### src/rtl/ball_collision_engine.sv
// Per-frame ball collision resolver: probes brick memory at the ball's leading-edge corners,
// then checks the platform and walls. Optional ball-lost detection: BALL_LOST_DETECT_EN.
module ball_collision_engine #(
  parameter int COORD_W   = 10,
  parameter int X_MAX     = 640,
  parameter int Y_MAX     = 480,
  parameter int BALL_SIZE = 4,
  parameter int BRICK_W   = 32,
  parameter int BRICK_H   = 16,
  parameter int PLAT_W    = 48,
  parameter int PLAT_Y    = 460
) (
  input  logic               clk,
  input  logic               reset,
  input  logic               start,
  input  logic [COORD_W-1:0] ballx,
  input  logic [COORD_W-1:0] bally,
  input  logic [COORD_W-1:0] platx,
  output logic               mem_rd_req,
  output logic [COORD_W-1:0] mem_x,
  output logic [COORD_W-1:0] mem_y,
  input  logic               mem_rd_valid,
  input  logic [1:0]         mem_health,
  output logic               hit_valid,
  output logic [COORD_W-1:0] hit_x,
  output logic [COORD_W-1:0] hit_y,
  output logic               x_dir,
  output logic               y_dir,
  output logic               busy,
  output logic               done,
  output logic               lost,
  output logic [2:0]         state_dbg
);
  typedef enum logic [2:0] {
    IDLE, PY0, PY1, PX0, PX1, PLAT, UPDATE, DONE
  } state_t;

  localparam int PY1_OFF = (BRICK_W < BALL_SIZE) ? BRICK_W - 1 : BALL_SIZE - 1;
  localparam int PX1_OFF = (BRICK_H < BALL_SIZE) ? BRICK_H - 1 : BALL_SIZE - 1;
  localparam logic [COORD_W-1:0] ONE_C     = COORD_W'(1);
  localparam logic [COORD_W-1:0] BS_C      = COORD_W'(BALL_SIZE);
  localparam logic [COORD_W-1:0] PY1_OFF_C = COORD_W'(PY1_OFF);
  localparam logic [COORD_W-1:0] PX1_OFF_C = COORD_W'(PX1_OFF);
  localparam logic [COORD_W-1:0] XMAX_C    = COORD_W'(X_MAX);
  localparam logic [COORD_W-1:0] YMAX_C    = COORD_W'(Y_MAX);
  localparam logic [COORD_W-1:0] XWALL_C   = COORD_W'(X_MAX - BALL_SIZE);
  localparam logic [COORD_W-1:0] YWALL_C   = COORD_W'(Y_MAX - BALL_SIZE);
  localparam logic [COORD_W-1:0] PLATY_C   = COORD_W'(PLAT_Y);
  localparam logic [COORD_W-1:0] PLATW_C   = COORD_W'(PLAT_W);

  state_t             state, state_nx;
  logic               y_hit, x_hit, plat_hit;
  logic [COORD_W-1:0] ye, xe, nx_x, nx_y;
  logic               ye_bad, xe_bad, nx_oor, nx_probe;
  logic               step, probe_hit, x_dir_nx, y_dir_nx;

  // Leading edges; the negative direction at coordinate 0 would wrap, so it is flagged as out of range.
  assign ye     = y_dir ? bally + BS_C : bally - ONE_C;
  assign xe     = x_dir ? ballx + BS_C : ballx - ONE_C;
  assign ye_bad = (!y_dir && bally == '0) || (ye >= YMAX_C);
  assign xe_bad = (!x_dir && ballx == '0) || (xe >= XMAX_C);

  // Read handshake: mem_rd_req/mem_x/mem_y are loaded on entry to a probe state and held until
  // mem_rd_valid is sampled high; mem_rd_valid and mem_health are ignored while mem_rd_req is low.
  assign step      = !mem_rd_req || mem_rd_valid;
  assign probe_hit = mem_rd_req && mem_rd_valid && (mem_health != 2'd0);

  always_comb begin
    nx_x     = mem_x;
    nx_y     = mem_y;
    nx_oor   = 1'b1;
    nx_probe = 1'b1;
    case (state_nx)
      PY0: begin nx_x = ballx;             nx_y = ye;    nx_oor = ye_bad || (nx_x >= XMAX_C); end
      PY1: begin nx_x = ballx + PY1_OFF_C; nx_y = ye;    nx_oor = ye_bad || (nx_x >= XMAX_C); end
      PX0: begin nx_x = xe; nx_y = bally;                nx_oor = xe_bad || (nx_y >= YMAX_C); end
      PX1: begin nx_x = xe; nx_y = bally + PX1_OFF_C;    nx_oor = xe_bad || (nx_y >= YMAX_C); end
      default: nx_probe = 1'b0;
    endcase
  end

  always_comb begin
    state_nx = state;
    case (state)
      IDLE:    if (start) state_nx = PY0;
      PY0:     if (step) state_nx = probe_hit ? PX0 : PY1;
      PY1:     if (step) state_nx = PX0;
      PX0:     if (step) state_nx = probe_hit ? PLAT : PX1;
      PX1:     if (step) state_nx = PLAT;
      PLAT:    state_nx = UPDATE;
      UPDATE:  state_nx = DONE;
      DONE:    state_nx = IDLE;
      default: state_nx = IDLE;
    endcase
  end

`ifdef BALL_LOST_DETECT_EN
  logic lost_set;
  logic lost_q;
`endif

  // Walls take priority over platform and brick hits.
  always_comb begin
    x_dir_nx = x_dir;
    y_dir_nx = y_dir;
`ifdef BALL_LOST_DETECT_EN
    lost_set = 1'b0;
`endif
    if (bally == '0) y_dir_nx = 1'b1;
    else if (bally >= YWALL_C) begin
`ifdef BALL_LOST_DETECT_EN
      if (plat_hit) y_dir_nx = 1'b0;
      else          lost_set = 1'b1;
`else
      y_dir_nx = 1'b0;
`endif
    end
    else if (plat_hit) y_dir_nx = 1'b0;
    else if (y_hit)    y_dir_nx = ~y_dir;

    if (ballx == '0)          x_dir_nx = 1'b1;
    else if (ballx >= XWALL_C) x_dir_nx = 1'b0;
    else if (x_hit)            x_dir_nx = ~x_dir;
  end

  always_ff @(posedge clk or posedge reset) begin
    if (reset) begin
      state      <= IDLE;
      mem_rd_req <= 1'b0;
      mem_x      <= '0;
      mem_y      <= '0;
      hit_valid  <= 1'b0;
      hit_x      <= '0;
      hit_y      <= '0;
      x_dir      <= 1'b1;
      y_dir      <= 1'b0;
      y_hit      <= 1'b0;
      x_hit      <= 1'b0;
      plat_hit   <= 1'b0;
    end else begin
      state     <= state_nx;
      hit_valid <= probe_hit;
      if (probe_hit) begin
        hit_x <= mem_x;
        hit_y <= mem_y;
        if (state == PY0 || state == PY1) y_hit <= 1'b1;
        else                              x_hit <= 1'b1;
      end
      if (state_nx != state) begin
        mem_rd_req <= nx_probe && !nx_oor;
        mem_x      <= nx_x;
        mem_y      <= nx_y;
      end
      if (state == PLAT)
        plat_hit <= y_dir && (bally + BS_C == PLATY_C) && (ballx + BS_C > platx) &&
                    (ballx < platx + PLATW_C);
      if (state == UPDATE) begin
        x_dir <= x_dir_nx;
        y_dir <= y_dir_nx;
      end
      if (state == DONE) begin
        y_hit    <= 1'b0;
        x_hit    <= 1'b0;
        plat_hit <= 1'b0;
      end
    end
  end

`ifdef BALL_LOST_DETECT_EN
  always_ff @(posedge clk or posedge reset) begin
    if (reset)                           lost_q <= 1'b0;
    else if (state == UPDATE && lost_set) lost_q <= 1'b1;
  end
  assign lost = lost_q;
`else
  assign lost = 1'b0;
`endif

  assign busy      = (state != IDLE);
  assign done      = (state == DONE);
  assign state_dbg = state;
endmodule

### config.mk
export PLATFORM = ihp-sg13g2
export DESIGN_NAME = ball_collision_engine
export DESIGN_NICKNAME = d
export VERILOG_FILES = /design/src/rtl/ball_collision_engine.sv
export SDC_FILE = /design/constraint.sdc
export NUM_CORES = 1
export LEC_CHECK = 0
export BUFFER_PORTS_ARGS = -buffer_cell sg13g2_buf_2
export CORE_ASPECT_RATIO = 1.5
export CORE_MARGIN = 24
export CORE_UTILIZATION = 52
export CTS_CLUSTER_SIZE = 8
export DETAILED_ROUTE_END_ITERATION = 8
export PLACE_DENSITY = 0.79
export REMOVE_ABC_BUFFERS = 1
export SYNTH_ARGS = -nofsm -noshare
export SYNTH_HDL_FRONTEND = slang
export SYNTH_SLANG_ARGS = --single-unit
export TNS_END_PERCENT = 20
### constraint.sdc
create_clock -name clk -period 1.36 [get_ports clk]
set_input_delay 0.204 -clock clk [delete_from_list [all_inputs] [get_ports clk]]
set_output_delay 0.204 -clock clk [all_outputs]
set_load 0.1 [all_outputs]
==> results.sh, run 1 <==
export IMPL_worst_skew_pair_late_latency_ps=180
export IMPL_drive_above_1_share_pct=20.03
export IMPL_finalWorstPathRequiredPeriod_ps=1320
export IMPL_worst_setup_start_kind="register"
export IMPL_cp_slowest_stage_delay_ps=220
export IMPL_initial_cell_density_of_the_core_pct=54.11
export IMPL_grt_pass1_wl_um=26190
export IMPL_setup_ws_ps=39.60
export IMPL_worstSetupEndpointType="register"
export IMPL_pre_cts_ws_ps=-63.42
export IMPL_timing_reg2reg_setup_slack_ps=40
export IMPL_ir_drop_mv=12.72
export IMPL_grt_total_usage_pct=8.137
export IMPL_place_port_buffers=84
export IMPL_run_status="finished, final reports clean"
export IMPL_overflow=0
export IMPL_most_frequent_cells_after_synthesis="o21ai_1 (56), nor2_1 (52), dfrbpq_1 (50)"
export IMPL_tap_cells=0
export IMPL_crit_path_max_fanout=6
export IMPL_via_count=4371
export IMPL_rsz0062_at_grt="true"
export IMPL_gr_max_usage_layer="Metal2"
export IMPL_area_growth_syn_to_layout_pct=18.84
export IMPL_nNetsFinal=711
export IMPL_worstMarginPinSlew_ps=262.3
export IMPL_final_max_slew_violation_count=0
export IMPL_holdBufCountCts=0
export IMPL_max_fanout_violation_count=0
export IMPL_yosys_register_bits=50
export IMPL_min_path_type="primary input to register"
export IMPL_max_freq_mhz=757.3
export IMPL_yosys_most_used_dff="dfrbpq_1"
export IMPL_power_density_cells_nw_per_um2=1117
export IMPL_tritoncts_clock_tree="done"
export IMPL_netlist_top_cell_by_area="dfrbpq_1"
export IMPL_multiInputGateArea_sq_um=4175
export IMPL_slew_limit_headroom_pct=89.54
export IMPL_drt_wl_total_um=17270
export IMPL_synth_most_common_cell="o21ai_1"
export IMPL_gr_layer_usage_metal4_pct=0.3001
export IMPL_antenna_found_initial=0
export IMPL_detail_route_antenna_nets=0
export IMPL_timing_hold_violations_final=0
export IMPL_netlist_cell_type_count=35
export IMPL_routabilityCongestion=0.5227
export IMPL_numCtsBuffers=9
export IMPL_route_detailed_wl_per_inst_um=25.43
export IMPL_seqCellArea_sq_um=2455
export IMPL_syn_area_per_cell_sq_um=14.00
export IMPL_die_area_sq_um=28050
export IMPL_max_clock_path_buffers=2
export IMPL_use_metal3_pct=10.25
export IMPL_die_h_um=193.5
export IMPL_maximum_number_of_pins_on_one_net_before_global_route_repair=9
export IMPL_drt_iter0_drc=382
export IMPL_gr_usage_metal2_pct=23.92
export IMPL_drt_first_pass_iters=4
export IMPL_hpwl_after_dpl_um=14250
export IMPL_fillers=740
export IMPL_timing_worst_setup_path_type="register to register"
export IMPL_clock_sinks=50
export IMPL_power_leakage_nw=351.7
export IMPL_die_width_um=145.0
export IMPL_critPathBufInv=2
export IMPL_synth_seq_area_share_pct=33.39
export IMPL_ctsRootBufferMaster="buf_8"
export IMPL_worst_clock_skew_on_the_final_layout_ps=7.559
export IMPL_ys_warnings_count=1
export IMPL_final_period_utilization_pct=97.09
export IMPL_max_cap_viol_count=0
export IMPL_yosys_top_cells_area="dfrbpq_1 (33%), mux2_1 (6.9%), o21ai_1 (6.9%)"
export IMPL_finalSetupTns_ps=0
export IMPL_hold_worst_slack_ps=269.8
export IMPL_synth_top_area_share_pct=33.39
export IMPL_crit_path_cells="nor2b_2 > a22oi_1 > a21o_2 > buf_8 > buf_8 > a22oi_1 > xnor2_1 > mux2_1"
export IMPL_cts_reportedPaths_clkPinSlew_ps=40
export IMPL_critPathTopFamily="compound AO/OA/AOI/OAI gates"
export IMPL_setup_viol=0
export IMPL_floorplan_rows=37
export IMPL_vias_per_cell=6.437
export IMPL_h_tree_depth=3
export IMPL_drc_violation_count_after_routing=0
export IMPL_design_portCount=86
export IMPL_antenna_cells_inserted=0
export IMPL_coreArea_sq_um=13560
export IMPL_synthCells=524
export IMPL_cp_data_required_time_ps=1420
export IMPL_cpMaxStageDelayCell="dfrbpq_2"
export IMPL_mappedNetlistArea_sq_um=7337
export IMPL_power_mw=9.740
export IMPL_arrival_ps=1380
export IMPL_first_global_vias=3961
==> cells by family (layout without fill, tap and decap cells) <==
logic type	count (synthesis)	after routing	synth area share, %
other	1	1	0.09892
buffers and inverters	76	231	10.16
xor gates and xnor gates	31	31	6.133
and+or+nand+nor	199	199	24.04
muxes	28	28	6.924
DFF	50	50	33.39
AOI/OAI and AO/OA	139	139	19.26
==> sequential cells by signal, summed over array words and instances (netlist names) <==
signal	cells
y_hit	1
x_dir	1
x_hit	1
plat_hit	1
y_dir	1
mem_y	10
state_dbg	3
hit_x	10
hit_valid	1
mem_x	10
hit_y	10
mem_rd_req	1
==> cell type report <==
cell class                      instances  area share (%)
Timing Repair Buffer                  190           19.45
Clock inverter                          6          0.3745
Sequential cell                        50           28.15
Tie cell                                1         0.08323
Inverter                               26           1.623
Multi-Input combinational cell        397           47.88
Clock buffer                            9           2.434
==> worst paths after layout <==
kind                                 end  cells past startpoint       start
worst min-delay path            mem_y[1]                      3    bally[1]
worst min register to register  hit_y[3]                      1    hit_y[3]
max in group asynchronous       mem_x[6]                      4       reset
min in group asynchronous       hit_x[9]                      2       reset
worst max register to register  mem_x[6]                      8  mem_rd_req
worst max-delay path            mem_x[6]                      8  mem_rd_req
==> worst min-delay path, cell delays in order <==
cell and delay [ps]:
buf_2 70, xnor2_1 80, a21oi_1 60
==> where the power goes <==
group	internal (mW)	switching [mW]
Combinational	1.64	3.91
Sequential	2.98	0.330
Clock	0.500	0.381
==> stage by stage <==
stage,instances,utilization (%),cell area (sq um)
finish,679,64.30,8720
global route,679,64.30,8720
detailed placement,650,61.13,8290
floorplan,474,-,6733
CTS,666,63.02,8546
global placement,650,61.13,8290
==> layer usage <==
layer	wire [um]	up-vias	share of wire, %
Metal1	-	2179	-
Metal2	9495	1969	55
Metal3	6534	220	38
Metal4	1228	3	7.1
Metal5	9	-	0.052
==> timing repair <==
| action | 4_1_cts | 5_1_grt |
|---|---|---|
| resized for setup | 2 | 15 |
| setup endpoints to repair | 3 | 20 |
| pin swaps | 2 | 11 |
| setup buffers | 1 | 13 |
==> placed cells by master, fill, tap and decap left out <==
cell,count
nor2_1,52
xor2_1,10
and2_1,12
nand2b_1,12
dfrbpq_2,3
nand3b_1,2
nor2b_2,5
nor3_2,1
a21o_2,2
inv_1,32
buf_2,99
mux2_1,28
nor3_1,21
nand3_1,16
nand2_1,31
nor2_2,2
a21oi_1,41
o21ai_1,56
buf_8,17
dfrbpq_1,47
tielo,1
nor4_2,2
nand4_1,12
a221oi_1,17
nor4_1,1
or4_1,1
a21oi_2,1
nor2b_1,10
nand2_2,1
and4_1,4
a22oi_1,15
or2_2,2
or2_1,6
a21o_1,7
or3_1,1
and3_1,5
buf_1,82
xnor2_1,21
buf_4,1
Power figures use the tool's default switching activity.
==> run 2, diff against run 1 <==
ABC_AREA = 1   (was default)
==> run 2 against run 1 <==
Effect of this change:
- the flow now finishes with violations (negative setup slack)
- fmax shrank 12%
- design area grew 4.3%
- worst setup slack lost 180 ps
- first-iteration DRC count grew 8.6%
- flip-flop and latch count is the same
- largest cell class unchanged
==> results.sh, run 2 <==
export IMPL_drt_iter0_drc=415
export IMPL_worstSetupEndpointType="register"
export IMPL_netlist_top_cell_by_area="dfrbpq_1"
export IMPL_max_freq_mhz=668.7
export IMPL_p_comb_share_pct=63.8
export IMPL_grt_pass1_wl_um=26990
export IMPL_ys_warnings_count=1
export IMPL_first_global_vias=4241
export IMPL_layout_cells_most_common="buf_1"
export IMPL_initial_cell_density_of_the_core_pct=53.33
export IMPL_place_port_buffers=84
export IMPL_crit_path_cells="nor2_2 > nand2_2 > o21ai_1 > a21oi_2 > buf_2 > inv_4 > nand2_2 > nand2_2 > buf_4 > buf_8 > nand2_1 > o21ai_1 > nor3_2 > a21oi_1"
export IMPL_maximum_number_of_pins_on_one_net_before_global_route_repair=9
export IMPL_startpoint_of_the_tightest_hold_check_path="hit_y[0]"
export IMPL_final_period_utilization_pct=110.0
export IMPL_nNetsFinal=832
export IMPL_finalSetupTns_ps=-2218
export IMPL_die_h_um=191
export IMPL_holdBufCountCts=0
export IMPL_area_growth_syn_to_layout_pct=28.31
export IMPL_power_density_cells_nw_per_um2=1261
export IMPL_design_portCount=86
export IMPL_synth_most_common_cell="nand2_1"
export IMPL_final_util_pct=68.43
export IMPL_max_fanout_violation_count=0
export IMPL_mappedNetlistArea_sq_um=7089
export IMPL_hold_path_cell_count=2
export IMPL_cp_data_required_time_ps=1410
export IMPL_clock_sinks=50
export IMPL_drt_wl_total_um=17760
export IMPL_numCtsBuffers=9
export IMPL_coreArea_sq_um=13290
export IMPL_setup_viol=22
export IMPL_grt_total_usage_pct=8.708
export IMPL_worst_setup_path_startpoint="state_dbg[1]"
export IMPL_timing_hold_violations_final=0
export IMPL_cpMaxStageDelayCell="dfrbpq_2"
export IMPL_die_width_um=143.3
export IMPL_max_clock_path_buffers=2
export IMPL_power_mw=11.47
export IMPL_vias_per_cell=5.765
export IMPL_detail_route_wirelength_metal2_um=9846
export IMPL_slew_limit_headroom_pct=90.88
export IMPL_finalWorstPathRequiredPeriod_ps=1495
export IMPL_pre_cts_ws_ps=-102.3
export IMPL_violations_in_the_final_reports="negative setup slack"
export IMPL_worst_skew_pair_late_latency_ps=180
export IMPL_power_share_sequential_pct=28.6
export IMPL_power_leakage_nw=318.1
export IMPL_netlist_cell_type_count=34
export IMPL_tritoncts_clock_tree="done"
export IMPL_switching_share_pct=48.67
export IMPL_ir_drop_mv=19.85
export IMPL_cp_slowest_stage_delay_ps=210
export IMPL_cts_reportedPaths_clkPinSlew_ps=30
export IMPL_max_cap_viol_count=0
export IMPL_h_tree_depth=3
export IMPL_hpwl_after_dpl_um=14520
export IMPL_final_max_slew_violation_count=0
export IMPL_post_place_cells=758
export IMPL_antenna_cells_inserted=0
export IMPL_yosys_register_bits=50
export IMPL_tap_cells=0
export IMPL_final_cell_count_no_fill=800
export IMPL_final_cell_mix="buf_1 (131), nand2_1 (100), buf_2 (93)"
export IMPL_routabilityCongestion=0.5004
export IMPL_postPlaceCellArea_sq_um=8566
export IMPL_worst_clock_skew_on_the_final_layout_ps=2.393
export IMPL_overflow=0
export IMPL_run_status="finished with violations"
export IMPL_floorplan_rows=37
export IMPL_setup_ws_ps=-135.4
export IMPL_most_frequent_cells_after_synthesis="nand2_1 (104), inv_1 (73), nor2_1 (72)"
export IMPL_route_detailed_wl_per_inst_um=22.20
export IMPL_timing_worst_setup_path_type="register to register"
export IMPL_synth_top_area_share_pct=34.56
export IMPL_worstSetupPathDepth=14
export IMPL_p_int_mw=5.889
export IMPL_worstRegToRegCells=14
export IMPL_crit_top_cell="nand2_2"
export IMPL_ctsRootBufferMaster="buf_8"
export IMPL_fin_area_sq_um=9096
export IMPL_synthCells=572
export IMPL_regToRegStartpoint="state_dbg[1]"
export IMPL_yosys_top_cells_area="dfrbpq_1 (35%), nand2_1 (11%), nor2_1 (7.4%)"
export IMPL_via_count=4612
export IMPL_min_path_type="register to register"
export IMPL_drt_first_pass_iters=4
export IMPL_drive_above_1_share_pct=21.88
export IMPL_worst_setup_start_kind="register"
export IMPL_antenna_found_initial=0
export IMPL_metal4RoutedLength_um=1496
export IMPL_power_share_clock_pct=7.6
export IMPL_crit_path_max_fanout=6
export IMPL_hold_worst_slack_ps=303.1
export IMPL_synth_seq_area_share_pct=34.56
export IMPL_arrival_ps=1550
export IMPL_drc_violation_count_after_routing=0
export IMPL_yosys_most_used_dff="dfrbpq_1"
export IMPL_critPathTopFamily="simple AND/OR/NAND/NOR gates"
export IMPL_p_switching_mw=5.583
export IMPL_rsz0062_at_grt="true"
export IMPL_die_area_sq_um=27380
export IMPL_detail_route_antenna_nets=0
export IMPL_critPathBufInv=4
export IMPL_metal3_wirelength_um=6394
export IMPL_worstMarginPinSlew_ps=228.8
export IMPL_syn_area_per_cell_sq_um=12.39
-- run 2: changes by cell type after synthesis, moves of 17 or more --
cell	previous run	this run
nand2_2	0	17
mux2_1	28	3
inv_1	26	73
nand2_1	32	104
nor2_1	52	72
o21ai_1	56	34
-- run 2: cells by family after synthesis --
group                  synth area share (%)
buffers and inverters                 11.95
other                                0.1024
AO/OA/AOI/OAI                         15.25
AND/OR/NAND/NOR                       33.07
flip-flops                            34.56
XOR/XNOR                              4.300
multiplexers                         0.7679
-- run 2: worst min-delay path, cell delays in order (launching register included) --
cell and delay (ps):
dfrbpq_1 180, nor2_1 60, a21oi_1 30
-- run 2: final cells by class --
type / instances / area [sq um]
clock buffer: 9 / 212.3
clock inverter: 6 / 32.66
fill: 692 / 4197
inverter: 82 / 493.5
multi-input combinational: 413 / 3799
sequential: 50 / 2457
tie: 1 / 7.258
timing repair buffer: 239 / 2094
-- run 2: layer usage --
layer	GRT usage, %	vias to the layer above	part of all wire (%)
Metal5	0	-	0.15
Metal4	0.4180	3	8.4
Metal3	10.89	245	36
Metal2	25.10	2030	55
Metal1	-	2334	-
-- run 2: what timing repair did --
| action | in CTS | in global routing |
|---|---|---|
| setup endpoints to repair | 21 | 22 |
| gates resized for setup | 11 | 5 |
| pin swaps | 14 | 17 |
| setup buffers | 12 | 16 |
-- run 2: final timing paths --
check / slack, ps / endpoint
worst min-delay path: 300 / hit_y[0]
min in group asynchronous: 410 / mem_y[7]
worst max-delay path: -140 / mem_y[3]
max in group asynchronous: 600 / hit_x[2]
worst min register to register: 300 / hit_y[0]
worst max register to register: -140 / mem_y[3]
-- run 2: power by group through the flow --
stage / logic (mW) / clock network, mW / registers [mW]
global placement: 6.64 / 0 / 3.26
floorplan: 2.48 / 0 / 5.38
global route: 7.84 / 0.930 / 3.34
finish: 7.32 / 0.871 / 3.28
CTS: 7.04 / 0.880 / 3.28
detailed placement: 6.78 / 0 / 3.29
==> run 3, diff against run 2 <==
CTS_CLUSTER_SIZE = 6   (was 8)
MAX_ROUTING_LAYER = Metal4   (was default)
REMOVE_ABC_BUFFERS = default   (was 1)
==> run 3 against run 2 <==
Effect of this change:
- final cell count down 2.4%
- largest power group unchanged
- hold slack about the same
- critical path type unchanged
- the flow still finishes with violations (negative setup slack)
- critical endpoint is now mem_rd_req
- utilization is 1.2 points lower
- worst setup slack improved by 61 ps
- routed wire length decreased by 5.9%
- global-route usage up 2.8 points
==> results.sh, run 3 (same netlist as run 2, synthesis figures left out) <==
export IMPL_run_status="finished with violations"
export IMPL_violations_in_the_final_reports="negative setup slack"
export IMPL_setup_ws_ps=-74.21
export IMPL_numCtsBuffers=9
export IMPL_gr_layer_usage_metal4_pct=0.5183
export IMPL_drt_first_pass_iters=5
export IMPL_grt_total_usage_pct=11.48
export IMPL_finalSetupTns_ps=-636.5
export IMPL_routabilityCongestion=0.6512
export IMPL_initial_cell_density_of_the_core_pct=53.33
export IMPL_finalWorstPathRequiredPeriod_ps=1434
export IMPL_route_detailed_wl_per_inst_um=21.39
export IMPL_final_period_utilization_pct=105.5
export IMPL_overflow=0
export IMPL_worst_skew_pair_late_latency_ps=170
export IMPL_maximum_number_of_pins_on_one_net_before_global_route_repair=9
export IMPL_max_clock_path_buffers=2
export IMPL_design_portCount=86
export IMPL_multiInputGateArea_sq_um=3814
export IMPL_synth_net_count=608
export IMPL_cts_reportedPaths_clkPinSlew_ps=30
export IMPL_power_density_cells_nw_per_um2=1257
export IMPL_metal3_wirelength_um=6253
export IMPL_timing_worst_setup_path_type="register to register"
export IMPL_worst_clock_skew_on_the_final_layout_ps=3.437
export IMPL_grt_pass1_wl_um=26230
export IMPL_worstHoldEndpoint="hit_y[7]"
export IMPL_min_path_type="register to register"
export IMPL_seqCellArea_sq_um=2457
export IMPL_drc_violation_count_after_routing=0
export IMPL_tap_cells=0
export IMPL_cp_data_required_time_ps=1420
export IMPL_drive_above_1_share_pct=23.30
export IMPL_final_cell_count_no_fill=781
export IMPL_gr_max_usage_layer="Metal2"
export IMPL_antenna_cells_inserted=0
export IMPL_slew_limit_headroom_pct=90.91
export IMPL_worstMarginPinSlew_ps=228.0
export IMPL_regToRegEndpoint="mem_rd_req"
export IMPL_area_growth_syn_to_layout_pct=26.11
export IMPL_startpoint_of_the_tightest_hold_check_path="hit_y[7]"
export IMPL_via_count=4473
export IMPL_setup_viol=19
export IMPL_detail_route_wirelength_metal2_um=9409
export IMPL_coreArea_sq_um=13290
export IMPL_tritoncts_clock_tree="done"
export IMPL_ctsRootBufferMaster="buf_8"
export IMPL_die_h_um=191
export IMPL_final_util_pct=67.25
export IMPL_max_cap_viol_count=0
export IMPL_nNetsFinal=812
export IMPL_vias_per_cell=5.727
export IMPL_rsz0062_at_grt="true"
export IMPL_gr_usage_metal2_pct=23.29
export IMPL_drt_wl_total_um=16710
export IMPL_floorplan_rows=37
export IMPL_h_tree_depth=3
export IMPL_detail_route_antenna_nets=0
export IMPL_post_place_cells=753
export IMPL_timing_reg2reg_setup_slack_ps=-70
export IMPL_hold_path_cell_count=2
export IMPL_crit_path_max_fanout=7
export IMPL_regToRegStartpoint="state_dbg[0]"
export IMPL_max_fanout_violation_count=0
export IMPL_final_max_slew_violation_count=0
export IMPL_metal4RoutedLength_um=1044
export IMPL_worst_setup_start_kind="register"
export IMPL_hpwl_after_dpl_um=13910
export IMPL_drt_iter0_drc=361
export IMPL_fillers=743
export IMPL_worstRegToRegCells=13
export IMPL_die_area_sq_um=27380
export IMPL_first_global_vias=4157
export IMPL_use_metal3_pct=10.82
export IMPL_timing_hold_violations_final=0
export IMPL_final_cell_mix="buf_1 (109), nand2_1 (100), buf_2 (100)"
export IMPL_clock_sinks=50
export IMPL_worstSetupEndpointType="register"
export IMPL_place_port_buffers=84
export IMPL_ir_drop_mv=16.11
export IMPL_max_freq_mhz=697.2
export IMPL_power_leakage_nw=317.1
export IMPL_layout_cells_most_common="buf_1"
export IMPL_die_width_um=143.3
export IMPL_antenna_found_initial=0
export IMPL_arrival_ps=1490
## run 3: cell types whose count changed in the layout (fill, tap and decap cells not counted)
cell | previous run | this run
buf_1 | 131 | 109
buf_2 | 93 | 100
a21oi_1 | 49 | 47
a21oi_2 | 2 | 4
buf_4 | 6 | 4
buf_8 | 18 | 16
inv_1 | 78 | 77
inv_2 | 6 | 7
nor2_1 | 72 | 71
nor2_2 | 13 | 14
## run 3: worst max-delay path by stage
| stage | cells after the start | end | slack (ps) | startpoint |
|---|---|---|---|---|
| CTS | 12 | mem_x[0] | -40 | state_dbg[0] |
| detailed placement | 15 | mem_rd_req | -120 | mem_rd_valid |
| global route | 13 | mem_y[1] | -190 | state_dbg[0] |
| finish | 13 | mem_rd_req | -70 | state_dbg[0] |
| floorplan | 13 | mem_y[1] | -440 | state_dbg[0] |
| global placement | 15 | mem_rd_req | -60 | mem_rd_valid |
## run 3: metal layers
metal / share of wire, % / vias up
Metal1: - / 2295
Metal2: 56 / 1991
Metal3: 37 / 187
Metal4: 6.2 / 0
Metal5: 0 / -
## run 3: final cells by class
class	instances	share of cell area, %
multi-input combinational	413	42.66
inverter	82	5.541
clock inverter	6	0.3653
timing repair buffer	219	21.41
clock buffer	10	2.456
tie	1	0.08119
sequential	50	27.48
## run 3: stage by stage
stage / setup WS, ps / hold slack, ps / power (mW) / instance area [sq um]
final: -74.21 / 303.4 / 11.24 / 8940
after CTS: -35.87 / 290.1 / 11.06 / 8852
after global placement: -56.01 / 283.6 / 9.874 / 8540
after global routing: -188.1 / 300.3 / 11.85 / 8940
after floorplan: -443.9 / 269.1 / 8.373 / 7094
after detailed placement: -118.0 / 294.2 / 10.03 / 8540
## run 3: where the power goes
| group | switching, mW | internal, mW |
|---|---|---|
| registers | 0.272 | 3.02 |
| logic | 4.83 | 2.23 |
| clock network | 0.380 | 0.509 |
## run 3: repair_timing
item                                    in CTS  in global routing
setup buffers                                6                  6
endpoints found under the setup margin      21                 22
gates resized for setup                      7                 10
hold buffers                                 0                  0
pin swaps                                    4                 18
## run 3: worst max-delay path, stage by stage (launching register included)
cell and delay (ps):
dfrbpq_2 210, nor2_2 100, nand2_2 90, o21ai_1 130, a21oi_2 80, buf_2 110, buf_1 80, nor2_2 140
inv_1 80, nand2_1 70, a21oi_1 50, nor2_2 50, nand3_1 80, nand2_1 40
